[src/rtl/sccb_arbiter.sv]
// sccb_arbiter: round-robin arbiter sharing one SCCB write engine between two requesters.
// Define SCCB_ARB_TIMEOUT_EN to build the per-transaction watchdog (tout); otherwise tout is tied low.
module sccb_arbiter #(
    parameter logic [7:0]  DEV_ADDR  = 8'h42,
    parameter logic [23:0] TO_CYCLES = 24'd2_500_000
) (
    input  logic        clk_25M,
    input  logic        reset,
    input  logic [1:0]  req,
    input  logic [15:0] wdata0,
    input  logic [15:0] wdata1,
    output logic [1:0]  gnt,
    output logic [1:0]  done,
    output logic [1:0]  nack,
    output logic [1:0]  tout,
    output logic        busy,
    output logic        i2c_start,
    output logic [23:0] i2c_data,
    input  logic        i2c_tr_end,
    input  logic        i2c_ack
);

    typedef enum logic [1:0] {IDLE, ISSUE, WAIT_END, RELEASE} state_t;

    state_t      state, state_nxt;
    logic        tr_p0, tr_s;
    logic        ack_p0, ack_s;
    logic        last, last_nxt;
    logic        pick;
    logic        start_r, start_nxt;
    logic [1:0]  gnt_nxt;
    logic [23:0] data_nxt;
    logic        fin;
    logic        to_hit;

    // Engine flags come from the 20 kHz domain
    always_ff @(posedge clk_25M or negedge reset) begin
        if (!reset) begin
            tr_p0  <= 1'b0;
            tr_s   <= 1'b0;
            ack_p0 <= 1'b0;
            ack_s  <= 1'b0;
        end else begin
            tr_p0  <= i2c_tr_end;
            tr_s   <= tr_p0;
            ack_p0 <= i2c_ack;
            ack_s  <= ack_p0;
        end
    end

`ifdef SCCB_ARB_TIMEOUT_EN
    logic [23:0] to_cnt;

    always_ff @(posedge clk_25M or negedge reset) begin
        if (!reset) begin
            to_cnt <= 24'd0;
        end else if (state == IDLE && state_nxt == ISSUE) begin
            to_cnt <= 24'd0;
        end else if (state == WAIT_END || state == RELEASE) begin
            to_cnt <= to_cnt + 24'd1;
        end
    end

    assign to_hit = (state == WAIT_END || state == RELEASE) && (to_cnt == TO_CYCLES - 24'd1);
    assign tout   = to_hit ? gnt : 2'b00;
`else
    assign to_hit = 1'b0;
    assign tout   = 2'b00;
`endif

    // On a tie the requester not served last wins
    assign pick = (req == 2'b11) ? ~last : req[1];

    always_comb begin
        state_nxt = state;
        gnt_nxt   = gnt;
        data_nxt  = i2c_data;
        last_nxt  = last;
        start_nxt = start_r;
        fin       = 1'b0;
        case (state)
            IDLE: begin
                if (req != 2'b00) begin
                    state_nxt = ISSUE;
                    gnt_nxt   = pick ? 2'b10 : 2'b01;
                    data_nxt  = {DEV_ADDR, (pick ? wdata1 : wdata0)};
                    last_nxt  = pick;
                end
            end
            ISSUE: begin
                state_nxt = WAIT_END;
                start_nxt = 1'b1;
            end
            WAIT_END: begin
                if (tr_s) begin
                    state_nxt = RELEASE;
                    start_nxt = 1'b0;
                end
            end
            RELEASE: begin
                fin = !tr_s;
            end
            default: begin
                state_nxt = IDLE;
            end
        endcase
        if (fin || to_hit) begin
            state_nxt = IDLE;
            gnt_nxt   = 2'b00;
            start_nxt = 1'b0;
        end
    end

    always_ff @(posedge clk_25M or negedge reset) begin
        if (!reset) begin
            state    <= IDLE;
            gnt      <= 2'b00;
            i2c_data <= 24'h0;
            last     <= 1'b1;
            start_r  <= 1'b0;
        end else begin
            state    <= state_nxt;
            gnt      <= gnt_nxt;
            i2c_data <= data_nxt;
            last     <= last_nxt;
            start_r  <= start_nxt;
        end
    end

    // Completion flags are qualified by the live grant so they only reach the owner
    assign done      = (fin || to_hit) ? gnt : 2'b00;
    assign nack      = (fin && !to_hit && ack_s) ? gnt : 2'b00;
    assign i2c_start = start_r & ~to_hit;
    assign busy      = (state != IDLE);

endmodule

[config.mk]
export PLATFORM = ihp-sg13g2
export DESIGN_NAME = sccb_arbiter
export DESIGN_NICKNAME = d
export VERILOG_FILES = /design/src/rtl/sccb_arbiter.sv
export SDC_FILE = /design/constraint.sdc
export NUM_CORES = 1
export LEC_CHECK = 0
export ABC_AREA = 1
export ABC_CLOCK_PERIOD_IN_PS = 1100
export BUFFER_PORTS_ARGS = -buffer_cell sg13g2_buf_2
export CORE_MARGIN = 17
export CORE_UTILIZATION = 40
export DETAILED_ROUTE_END_ITERATION = 7
export HOLD_SLACK_MARGIN = 0.15
export PLACE_DENSITY = 0.69
export SETUP_SLACK_MARGIN = 0.15
export SLEW_MARGIN = 25
export SYNTH_ARGS = -nofsm -noshare
export SYNTH_HDL_FRONTEND = slang
export SYNTH_SLANG_ARGS = --single-unit
[constraint.sdc]
create_clock -name clk_25M -period 1.1 [get_ports clk_25M]
set_input_delay 0.055 -clock clk_25M [delete_from_list [all_inputs] [get_ports clk_25M]]
set_output_delay 0.055 -clock clk_25M [all_outputs]
set_load 0.02 [all_outputs]
# Word level (Yosys, flattened, before mapping)
# Index checks and enable logic that the tools add are counted.
[totals]
register_bits = 27
latch_bits = 0
ram_bits = 0
mem_bits_ro = 0
in_bits = 38
output_inout_bits = 34
memories = 0
[op_classes]
addsub = 0
n_mul = 0
div = 0
n_lt_le_gt_ge = 0
n_eq_ne = 6
shift = 0
mux = 16
n_bitwise = 1
n_reduce_logical = 13
[op_table]
columns = ["op", "count"]
rows = [
  ["$mux W2", 9],
  ["$mux W16", 1],
  ["$reduce_bool A2 Y1", 4],
  ["$eq A2 B2 Y1 const B", 3],
  ["$ne A3 B3 Y1 const B", 2],
  ["$pmux W2 S3", 1],
  ["$reduce_and A2 Y1", 3],
  ["$mux W1", 4],
  ["$reduce_bool A4 Y1", 1],
  ["$reduce_and A3 Y1", 1],
  ["$reduce_bool A3 Y1", 1],
  ["$eq A2 B1 Y1 const B", 1],
  ["$logic_not A2 Y1", 1],
  ["$pmux W1 S2", 1],
  ["$logic_and A1 B1 Y1", 1],
  ["$logic_not A1 Y1", 1],
  ["$not A1 Y1", 1],
]

# Longest topological paths before layout
# Gate-level depths: netlist of run 1.
[logic_depth]
depth_word = 6
mapped_depth = 7

# Least setup slack after synthesis of run 1
# No wires, ideal clock.
[synth_timing]
path_kind = "reg-to-reg"
from = "register state[1]"
to = "register i2c_data[1]"
setup_ns = 0.117
arrival_ns = 0.708
t_required_ns = 0.983
path_slack_ns = 0.275
stages_incl_launch_ff = 8
cell_sequence = "dfrbpq_1 > nor2_2 > inv_1 > nor2_2 > buf_8 > buf_16 > nand3_1 > nand2_1"
[synth_between]
elab_chain_cells = 2
[synth_rtl]
columns = ["element", "line_no", "rtl"]
rows = [
  ["start, declared", "25", "state_t state, state_nxt;"],
  ["start signal, assigned", "122", "state <= state_nxt;"],
  ["$logic_not A2 Y1", "81", "case (state)"],
  ["$reduce_and A2 Y1 (no line)", "--", ""],
  ["end signal, assigned", "124", "i2c_data <= data_nxt;"],
  ["end, declared", "18", "output logic [23:0] i2c_data,"],
]
# Every way passes these cells.
# A chain may end at the register's enable or synchronous reset.

# Worst setup path after layout of run 1
[layout_timing]
from = "register state[1]"
to = "output port done[1]"
[layout_between]
elab_chain_cells = 3
[layout_rtl]
columns = ["element", "line_no", "rtl"]
rows = [
  ["$eq A2 B2 Y1", "81", ""],
  ["$mux W1", "81", ""],
  ["$mux W2", "131", "assign done = (fin || to_hit) ? gnt : 2'b00;"],
  ["end, declared", "13", "output logic [1:0] done,"],
]
# Every way passes these cells.

==> results of run 1 <==
[Yosys cell counts]
cell / number
o21ai_1: 3
nand3b_1: 1
inv_2: 2
buf_8: 5
dfrbpq_1: 27
nand2_2: 3
nand2_1: 51
nor2b_1: 1
nand2b_1: 1
inv_1: 37
nand3_1: 35
nor2_1: 3
nor3_1: 2
buf_1: 11
and2_1: 1
nor2_2: 2
buf_16: 1
tielo: 1
[layout make-up]
class	count	share of cell area [%]
clock buffer	5	1.91
clock inverter	1	0.143
inverter	39	5.69
multi-input combinational	103	22.9
sequential	27	35.0
tie	8	1.53
timing repair buffer	115	32.9
[power breakdown]
part           internal, mW  switching (mW)  total (mW)
logic                 0.521           0.671        1.19
clock network         0.170           0.186       0.357
registers              1.86           0.138        2.00
[critical path: cells and delay by family, from the launching register on]
kind	cells	cell delay, ns
buffers and inverters	3	0.29
flip-flops	1	0.21
AND/OR/NAND/NOR	2	0.16
[metal layers]
metal / wire (um) / share of wire, % / vias up
Metal5: 0 / 0 / -
Metal4: 213 / 3.5 / 0
Metal3: 2430 / 40 / 20
Metal2: 3400 / 56 / 585
Metal1: - / - / 788
[final timing paths]
kind / slack, ns / cells past startpoint / start / end
max: 0.19 / 5 / state[1] / done[1]
min: 0.15 / 5 / wdata1[1] / i2c_data[1]
max reg2reg: 0.25 / 7 / state[0] / i2c_data[4]
min reg2reg: 0.20 / 0 / ack_p0 / ack_s
max in group asynchronous: 0.35 / 3 / reset / start_r
min in group asynchronous: 0.46 / 2 / reset / last
[per-stage QoR]
stage / cell area (um^2) / util, %
floorplan: 2690 / -
global placement: 3130 / 51.3
global route: 3790 / 62.2
finish: 3790 / 62.2
detailed placement: 3130 / 51.3
CTS: 3730 / 61.3
[sequential cells by signal, indices dropped and copies added (netlist names)]
signal	flops
ack_p0	1
ack_s	1
gnt	2
i2c_data	17
last	1
start_r	1
state	2
tr_p0	1
tr_s	1
[what timing repair did]
| item | in CTS | in global routing |
|---|---|---|
| pin swaps | 1 | 2 |
| resized for setup | 0 | 10 |
| endpoints found under the hold margin | 21 | 0 |
| hold buffers | 31 | 0 |
| setup buffers | 2 | 4 |
| endpoints found under the setup margin | 4 | 25 |
[cells by family (layout without fill, tap and decap cells)]
logic type,Yosys count,count (layout),share of synthesized area [%]
AND/OR/NAND/NOR,100,100,31.2
AO/OA/AOI/OAI,3,3,1.03
flip-flops,27,27,50.1
other,1,8,0.275
buffers and inverters,56,160,17.4
[placed cells by master, fill, tap and decap left out]
cell type / instances
buf_4: 6
inv_1: 38
buf_1: 15
buf_2: 68
nand2b_1: 1
dfrbpq_1: 24
nand3_1: 35
and2_1: 1
nand2_1: 51
nor2_1: 2
inv_2: 2
nand2_2: 3
o21ai_1: 3
nor2_2: 3
nor3_2: 2
dfrbpq_2: 3
nor2b_1: 1
nand3b_1: 1
tielo: 8
dlygate4sd3_1: 31
==> results_dict.tcl, run 1 <==
set metrics [dict create \
    peakVddDrop_v 0.00962 \
    cts_root_buf "buf_4" \
    clkSinkCount 27 \
    setup_ws_ns 0.192 \
    clk_path_buf_depth 2 \
    worstSetupPathType "flip-flop to output pin" \
    start_util_pct 43.3 \
    finalCritPeriodShare_pct 82.6 \
    area_growth_pct 43.8 \
    worstPathCellList "nand3b_1 -> buf_4 -> buf_1 -> nor2_2 -> buf_2" \
    slew_headroom_pct 91.5 \
    grtUsageTotal_pct 6.39 \
    dp_hpwl_mm 4.50 \
    grtUsagemetal4_pct 0.317 \
    diodes 0 \
    register_area_mm2 0.00133 \
    max_freq_mhz 1100 \
    use_metal2_pct 16.8 \
    cp-start-kind "flip-flop" \
    route.detailed.drc 0 \
    max_stage_delay_ns 0.21 \
    synth_cell_types 18 \
    fin_worst_skew_ns 0.00532 \
    wl_per_cell_um 20.3 \
    p_leak_nw 169 \
    drtAntennaViolNets 0 \
    setup_violations 0 \
    grt_remaining_overflow 0 \
    cts_buffers 5 \
    yosys.area.top_type "dfrbpq_1" \
    final.setup.tns_ns 0 \
    finalPower_mw 3.55 \
    htree_levels 2 \
    netlist_instances 187 \
    gp_congestion 0.522 \
    maxCapViolCount 0 \
    die_area_mm2 0.0133 \
    rows 20 \
    yosys_warnings 1 \
    final_nets 337 \
    drv_fanout 0 \
    power_density_mw_per_mm2 935 \
    drtIter0Drc 87 \
    cp.arrival_ns 0.85 \
    crit_fanout 5 \
    layout_min_cycle_time_ns 0.908 \
    grt_pass1_vias 1511 \
    placed_cells_incl_taps 255 \
    synth_seq_cells 27 \
    fillers 331 \
    synth_top_area_share_pct 50.1 \
    worst_pin_slew_ns 0.214 \
    antenna_found_initial 0 \
    timing.critical_path.slowest_stage_cell "dfrbpq_2" \
    slew_viol_final 0 \
    rsz0062_at_grt "yes" \
    die_w_um 115 \
    synth_area_leaders "dfrbpq_1, nand2_1, nand3_1" \
    cp-end-kind "output pin" \
    io_pins 72 \
    port_buffers 63 \
    top_usage_layer "Metal2" \
    status "complete, no violations" \
    synth_area_mm2 0.00264 \
    clk_pin_slew_ns 0.05 \
    via_per_inst 4.67 \
    ys_seq_area_share_pct 50.1 \
    grt_max_degree 9 \
    dpl_worst_slack_ns 0.167 \
    finalHoldViolations 0 \
    synth_area_per_cell_um2 14.1 \
    drt_pass1_iterations 4 \
    grt_util_metal3_pct 9.43 \
    hold_ws_ns 0.150 \
    die_y_um 115 \
    taps 0 \
    vias 1393 \
    final_layout_size_suffix_gt1_share_pct 29.2 \
    crit_required_ns 1.04 \
    cts_tree "done" \
    multi_input_area_um2 867 \
    wl_mm 6.05 \
    fin_cells 298 \
    hp-class "primary input to flip-flop" \
    grt_pass1_wl_mm 9.60 \
    core_area_mm2 0.00610 \
    clk_latency_ns 0.19 \
]
Note: power is estimated with default switching activity, not from simulation.
==> run 2: changes to the inputs <==
--- a/config.mk
+++ b/config.mk
@@ -6,13 +6,13 @@
 export NUM_CORES = 1
 export LEC_CHECK = 0
 export ABC_AREA = 1
-export ABC_CLOCK_PERIOD_IN_PS = 1100
+export ABC_CLOCK_PERIOD_IN_PS = 800
 export BUFFER_PORTS_ARGS = -buffer_cell sg13g2_buf_2
 export CORE_MARGIN = 17
 export CORE_UTILIZATION = 40
 export DETAILED_ROUTE_END_ITERATION = 7
 export HOLD_SLACK_MARGIN = 0.15
-export PLACE_DENSITY = 0.69
+export PLACE_DENSITY = 0.72
 export SETUP_SLACK_MARGIN = 0.15
 export SLEW_MARGIN = 25
 export SYNTH_ARGS = -nofsm -noshare
==> constraint.sdc (replaced) <==
create_clock -name clk_25M -period 0.8 [get_ports clk_25M]
set_input_delay 0.04 -clock clk_25M [delete_from_list [all_inputs] [get_ports clk_25M]]
set_output_delay 0.04 -clock clk_25M [all_outputs]
set_load 0.02 [all_outputs]
==> run 2 against run 1 <==
Compared with the run above: the run now ends with setup timing unresolved; core utilization up 9.3 points; global-route usage is 0.72 points higher; via count is 12% higher; worst hold slack better by 0.020 ns; register-to-register slack worse by 0.34 ns; non-clock buffer count rose by 16; cell area up 15%; first-iteration DRC count is 53% higher.
==> results_dict.tcl, run 2 (synthesis gave the netlist of run 1 again) <==
set metrics [dict create \
    status "complete, but fails checks" \
    violations "setup timing" \
    power_density_mw_per_mm2 1310 \
    worstPathCellList "nor2_2 -> inv_4 -> nor2_2 -> buf_2 -> inv_4 -> buf_16 -> nand3_1 -> nand2_1" \
    grt_remaining_overflow 0 \
    largest_registers "i2c_data x17, gnt x2, state x2" \
    dp_hpwl_mm 4.59 \
    wl_mm 7.20 \
    final_layout_size_suffix_gt1_share_pct 38.3 \
    route.detailed.drc 0 \
    cts_root_buf "buf_4" \
    dpl_worst_slack_ns -0.0260 \
    cp-start-kind "flip-flop" \
    final.setup.tns_ns -1.24 \
    worst_pin_slew_ns 0.225 \
    largest_register_ffs 17 \
    via_per_inst 4.95 \
    peakVddDrop_v 0.0142 \
    fin_worst_skew_ns 0.00699 \
    seq_power_share_pct 48.7 \
    htree_levels 2 \
    start_util_pct 43.3 \
    setup_violations 25 \
    finalCritPeriodShare_pct 111 \
    clk_latency_ns 0.20 \
    critical_path_buf_inv_count 4 \
    comb_power_share_pct 41.6 \
    finalPower_mw 5.71 \
    drtIter0Drc 133 \
    rsz0062_at_grt "yes" \
    slew_headroom_pct 91.0 \
    slew_viol_final 0 \
    dr_wl_metal4_um 374 \
    hp-class "primary input to flip-flop" \
    drt_pass1_iterations 4 \
    core_area_mm2 0.00610 \
    power_switching_mw 1.67 \
    die_y_um 115 \
    worstSetupPathType "flip-flop to flip-flop" \
    final_nets 353 \
    cts_tree "done" \
    grt_pass1_vias 1591 \
    wl_metal3_mm 2.70 \
    max_freq_mhz 1130 \
    internal-power_mw 4.05 \
    drv_fanout 0 \
    timing.critical_path.slowest_stage_cell "dfrbpq_2" \
    area_growth_pct 65.2 \
    clkSinkCount 27 \
    p_leak_nw 155 \
    io_pins 72 \
    crit_family "buffers and inverters" \
    fin_cells 316 \
    die_w_um 115 \
    crit_fanout 7 \
    diodes 0 \
    clk_pin_slew_ns 0.05 \
    rows 20 \
    placed_cells_incl_taps 260 \
    largest_register "i2c_data" \
    setup_ws_ns -0.0880 \
    final_common_cell "buf_2" \
    taps 0 \
    cts_buffers 5 \
    cp-end-kind "flip-flop" \
    clk_path_buf_depth 2 \
    port_buffers 63 \
    finalHoldViolations 0 \
    layout_common_cells "buf_2, inv_1, nand3_1" \
    grt_max_degree 9 \
    layout_min_cycle_time_ns 0.888 \
    vias 1564 \
    grt_pass1_wl_mm 10.6 \
    gp_congestion 0.523 \
    grtUsageTotal_pct 7.10 \
    crit_required_ns 0.88 \
    maxCapViolCount 0 \
    die_area_mm2 0.0133 \
    drtAntennaViolNets 0 \
    clkPwrFrac_pct 9.7 \
    switching_share_pct 29.1 \
    post-route-util_pct 71.5 \
    wl_per_cell_um 22.8 \
    max_stage_delay_ns 0.20 \
    antenna_found_initial 0 \
    cp.arrival_ns 0.97 \
    drt-metal2-wl_mm 4.13 \
]
[run 2: cell types whose count changed in the layout (fill, tap and decap cells not counted), moves of 2 or more]
cell	before	now
dlygate4sd3_1	31	34
buf_1	15	20
buf_8	0	5
buf_16	0	6
buf_2	68	66
inv_4	0	2
nand2_2	3	25
nand2_1	51	29
[run 2: per-stage QoR]
stage	hold slack, ns	instance area (um^2)
final	0.169	4360
after global routing	0.175	4360
after CTS	0.158	4150
after detailed placement	0.131	3210
after global placement	0.132	3210
after floorplan	0.0722	2710
[run 2: final timing paths]
kind	start	end	slack (ns)	cells after the start
min in group asynchronous	reset	i2c_data[13]	0.19	2
hold reg to reg	ack_p0	ack_s	0.20	0
max in group asynchronous	reset	i2c_data[1]	0.34	2
setup / recovery	state[0]	gnt[0]	-0.09	8
setup reg to reg	state[0]	gnt[0]	-0.09	8
hold / removal	wdata1[2]	i2c_data[2]	0.17	5
[run 2: worst register-to-register path, stage delays in order (launching register included)]
cell	delay, ns
dfrbpq_2	0.20
nor2_2	0.08
inv_4	0.04
nor2_2	0.09
buf_2	0.11
inv_4	0.05
buf_16	0.09
nand3_1	0.05
nand2_1	0.06
[run 2: final cells by class]
cell class	instances	area [um^2]
Timing Repair Buffer	131	1700
Sequential cell	27	1330
Clock buffer	7	87.1
Fill cell	257	1740
Clock inverter	1	5.44
Multi-Input combinational cell	103	951
Inverter	39	225
Tie cell	8	58.1
[run 2: metal layers]
| metal | global-route usage [%] | share of wire, % | vias up |
|---|---|---|---|
| Metal1 | - | - | 824 |
| Metal2 | 20.0 | 57 | 688 |
| Metal5 | 0 | 0 | - |
| Metal3 | 9.41 | 37 | 52 |
| Metal4 | 0.528 | 5.2 | 0 |
[run 2: power by group through the flow]
stage	sequential [mW]	combinational, mW	clock (mW)
after detailed placement	2.75	1.58	0
final	2.78	2.38	0.555
after global routing	2.83	2.56	0.612
after CTS	2.75	2.04	0.550
after global placement	2.75	1.55	0
after floorplan	2.99	0.764	0
[run 2: repair_timing]
action,in CTS,in global routing
setup endpoints to repair,26,28
endpoints found under the hold margin,20,0
pin swaps,7,15
hold buffers,34,0
setup buffers,10,4
gates resized for setup,24,27
==> run 3: changes to the inputs <==
--- a/config.mk
+++ b/config.mk
@@ -8,7 +8,7 @@
 export ABC_AREA = 1
 export ABC_CLOCK_PERIOD_IN_PS = 800
 export BUFFER_PORTS_ARGS = -buffer_cell sg13g2_buf_2
-export CORE_MARGIN = 17
+export CORE_MARGIN = 20
 export CORE_UTILIZATION = 40
 export DETAILED_ROUTE_END_ITERATION = 7
 export HOLD_SLACK_MARGIN = 0.15
==> run 3 against run 2 <==
Compared with the run above: the flow still finishes with violations (setup timing); sequential share of layout area rose by 1.2 points; non-clock buffer count decreased by 7; count of clock-buffer cells in the layout unchanged; clock power decreased by 2%; combinational power down 9.7%; largest power group unchanged.
==> results_dict.tcl, run 3 (synthesis gave the netlist of run 1 again) <==
set metrics [dict create \
    taps 0 \
    grtUsageTotal_pct 6.68 \
    hold_ws_ns 0.155 \
    rows 20 \
    final_nets 346 \
    cp-start-kind "flip-flop" \
    fin_cells 309 \
    rsz0062_at_grt "yes" \
    largest_registers "i2c_data x17, gnt x2, state x2" \
    dr_wl_metal4_um 258 \
    switching_share_pct 29.4 \
    area_growth_pct 58.7 \
    clk_path_buf_depth 2 \
    crit_required_ns 0.88 \
    htree_levels 2 \
    fin_worst_skew_ns 0.00458 \
    worstSetupPathType "flip-flop to flip-flop" \
    finalPower_mw 5.48 \
    via_per_inst 4.97 \
    cts_buffers 5 \
    start_util_pct 43.3 \
    dp_hpwl_mm 4.92 \
    slew_headroom_pct 92.1 \
    die_y_um 121 \
    antenna_found_initial 0 \
    hp-class "primary input to flip-flop" \
    route.detailed.drc 0 \
    cts_root_buf "buf_4" \
    grt_pass1_wl_mm 10.5 \
    clk_pin_slew_ns 0.05 \
    vias 1537 \
    die_w_um 121 \
    internal-power_mw 3.87 \
    final_layout_size_suffix_gt1_share_pct 38.8 \
    slew_viol_final 0 \
    largest_register_ffs 17 \
    power_density_mw_per_mm2 1310 \
    setup_violations 25 \
    wl_per_cell_um 23.8 \
    placed_cells_incl_taps 261 \
    cts_tree "done" \
    core_area_mm2 0.00610 \
    maxCapViolCount 0 \
    wl_mm 7.35 \
    grt_max_degree 9 \
    seq_power_share_pct 50.8 \
    status "complete, but fails checks" \
    drtAntennaViolNets 0 \
    max_freq_mhz 1040 \
    peakVddDrop_v 0.00862 \
    comb_power_share_pct 39.2 \
    drtIter0Drc 113 \
    gp_congestion 0.526 \
    die_area_mm2 0.0147 \
    final.setup.tns_ns -3.49 \
    diodes 0 \
    wl_metal3_mm 2.81 \
    drt-metal2-wl_mm 4.28 \
    drv_fanout 0 \
    final_common_cell "buf_2" \
    crit_fanout 8 \
    io_pins 72 \
    power_switching_mw 1.61 \
    layout_common_cells "buf_2, inv_1, nand3_1, dlygate4sd3_1, nand2_1" \
    cp-end-kind "flip-flop" \
    clk_latency_ns 0.20 \
    setup_ws_ns -0.164 \
    p_leak_nw 161 \
    grt_remaining_overflow 0 \
    largest_register "i2c_data" \
    clkSinkCount 27 \
    clkPwrFrac_pct 9.9 \
    cp.arrival_ns 1.05 \
    port_buffers 63 \
    layout_min_cycle_time_ns 0.964 \
    worst_pin_slew_ns 0.198 \
    grt_pass1_vias 1551 \
    violations "setup timing" \
    finalHoldViolations 0 \
    finalCritPeriodShare_pct 121 \
    drt_pass1_iterations 4 \
]
[run 3: cell count changes in the layout (fill, tap and decap cells not counted), sizes merged]
cell	change
buf	-8
dlygate4sd3	+1
[run 3: power by group through the flow]
| stage | clock [mW] | sequential [mW] | combinational, mW |
|---|---|---|---|
| after floorplan | 0 | 2.99 | 0.764 |
| after global placement | 0 | 2.75 | 1.58 |
| after detailed placement | 0 | 2.75 | 1.61 |
| after CTS | 0.549 | 2.74 | 1.86 |
| after global routing | 0.588 | 2.82 | 2.33 |
| final | 0.544 | 2.78 | 2.15 |
[run 3: timing repair]
item,in CTS,in global routing
hold buffers,35,0
setup buffers,4,1
hold endpoints to repair,21,0
endpoints found under the setup margin,28,28
pin swaps,2,12
gates resized for setup,12,32
[run 3: path summary, 6_finish.rpt]
check / start / end / slack (ns) / cells past startpoint
setup / recovery: state[0] / gnt[0] / -0.16 / 8
hold / removal: wdata1[0] / i2c_data[0] / 0.16 / 5
setup reg to reg: state[0] / gnt[0] / -0.16 / 8
hold reg to reg: tr_p0 / tr_s / 0.20 / 0
max in group asynchronous: reset / i2c_data[11] / 0.30 / 2
min in group asynchronous: reset / i2c_data[15] / 0.18 / 2
[run 3: stage by stage]
step	cell area, um^2	worst slack, ns	utilization (%)
after detailed placement	3230	-0.0351	53.0
final	4190	-0.164	68.7
after CTS	4010	-0.111	65.7
after floorplan	2710	0.0283	-
after global routing	4190	-0.209	68.7
after global placement	3230	0.000592	53.0
[run 3: final cells by class]
type,count,area (um^2)
clock buffers,7,87.1
clock inverters,1,5.44
fillers,279,1910
inverters,39,225
multi-input cells,103,947
flip-flops and latches,27,1330
tie cells,8,58.1
repair buffers,124,1540
[run 3: routing by layer]
metal / vias to the layer above / GRT usage [%] / part of all wire [%]
Metal5: - / 0 / 0
Metal4: 0 / 0 / 3.5
Metal3: 48 / 8.95 / 38
Metal2: 677 / 19.1 / 58
Metal1: 812 / - / -
[run 3: critical path, stage by stage, from the launching register on]
cell and delay, ns:
dfrbpq_2 0.19, buf_2 0.08, nor2_2 0.08, inv_4 0.04, nor2_2 0.17, inv_4 0.11
buf_16 0.10, nand3_1 0.04, nand2_1 0.04
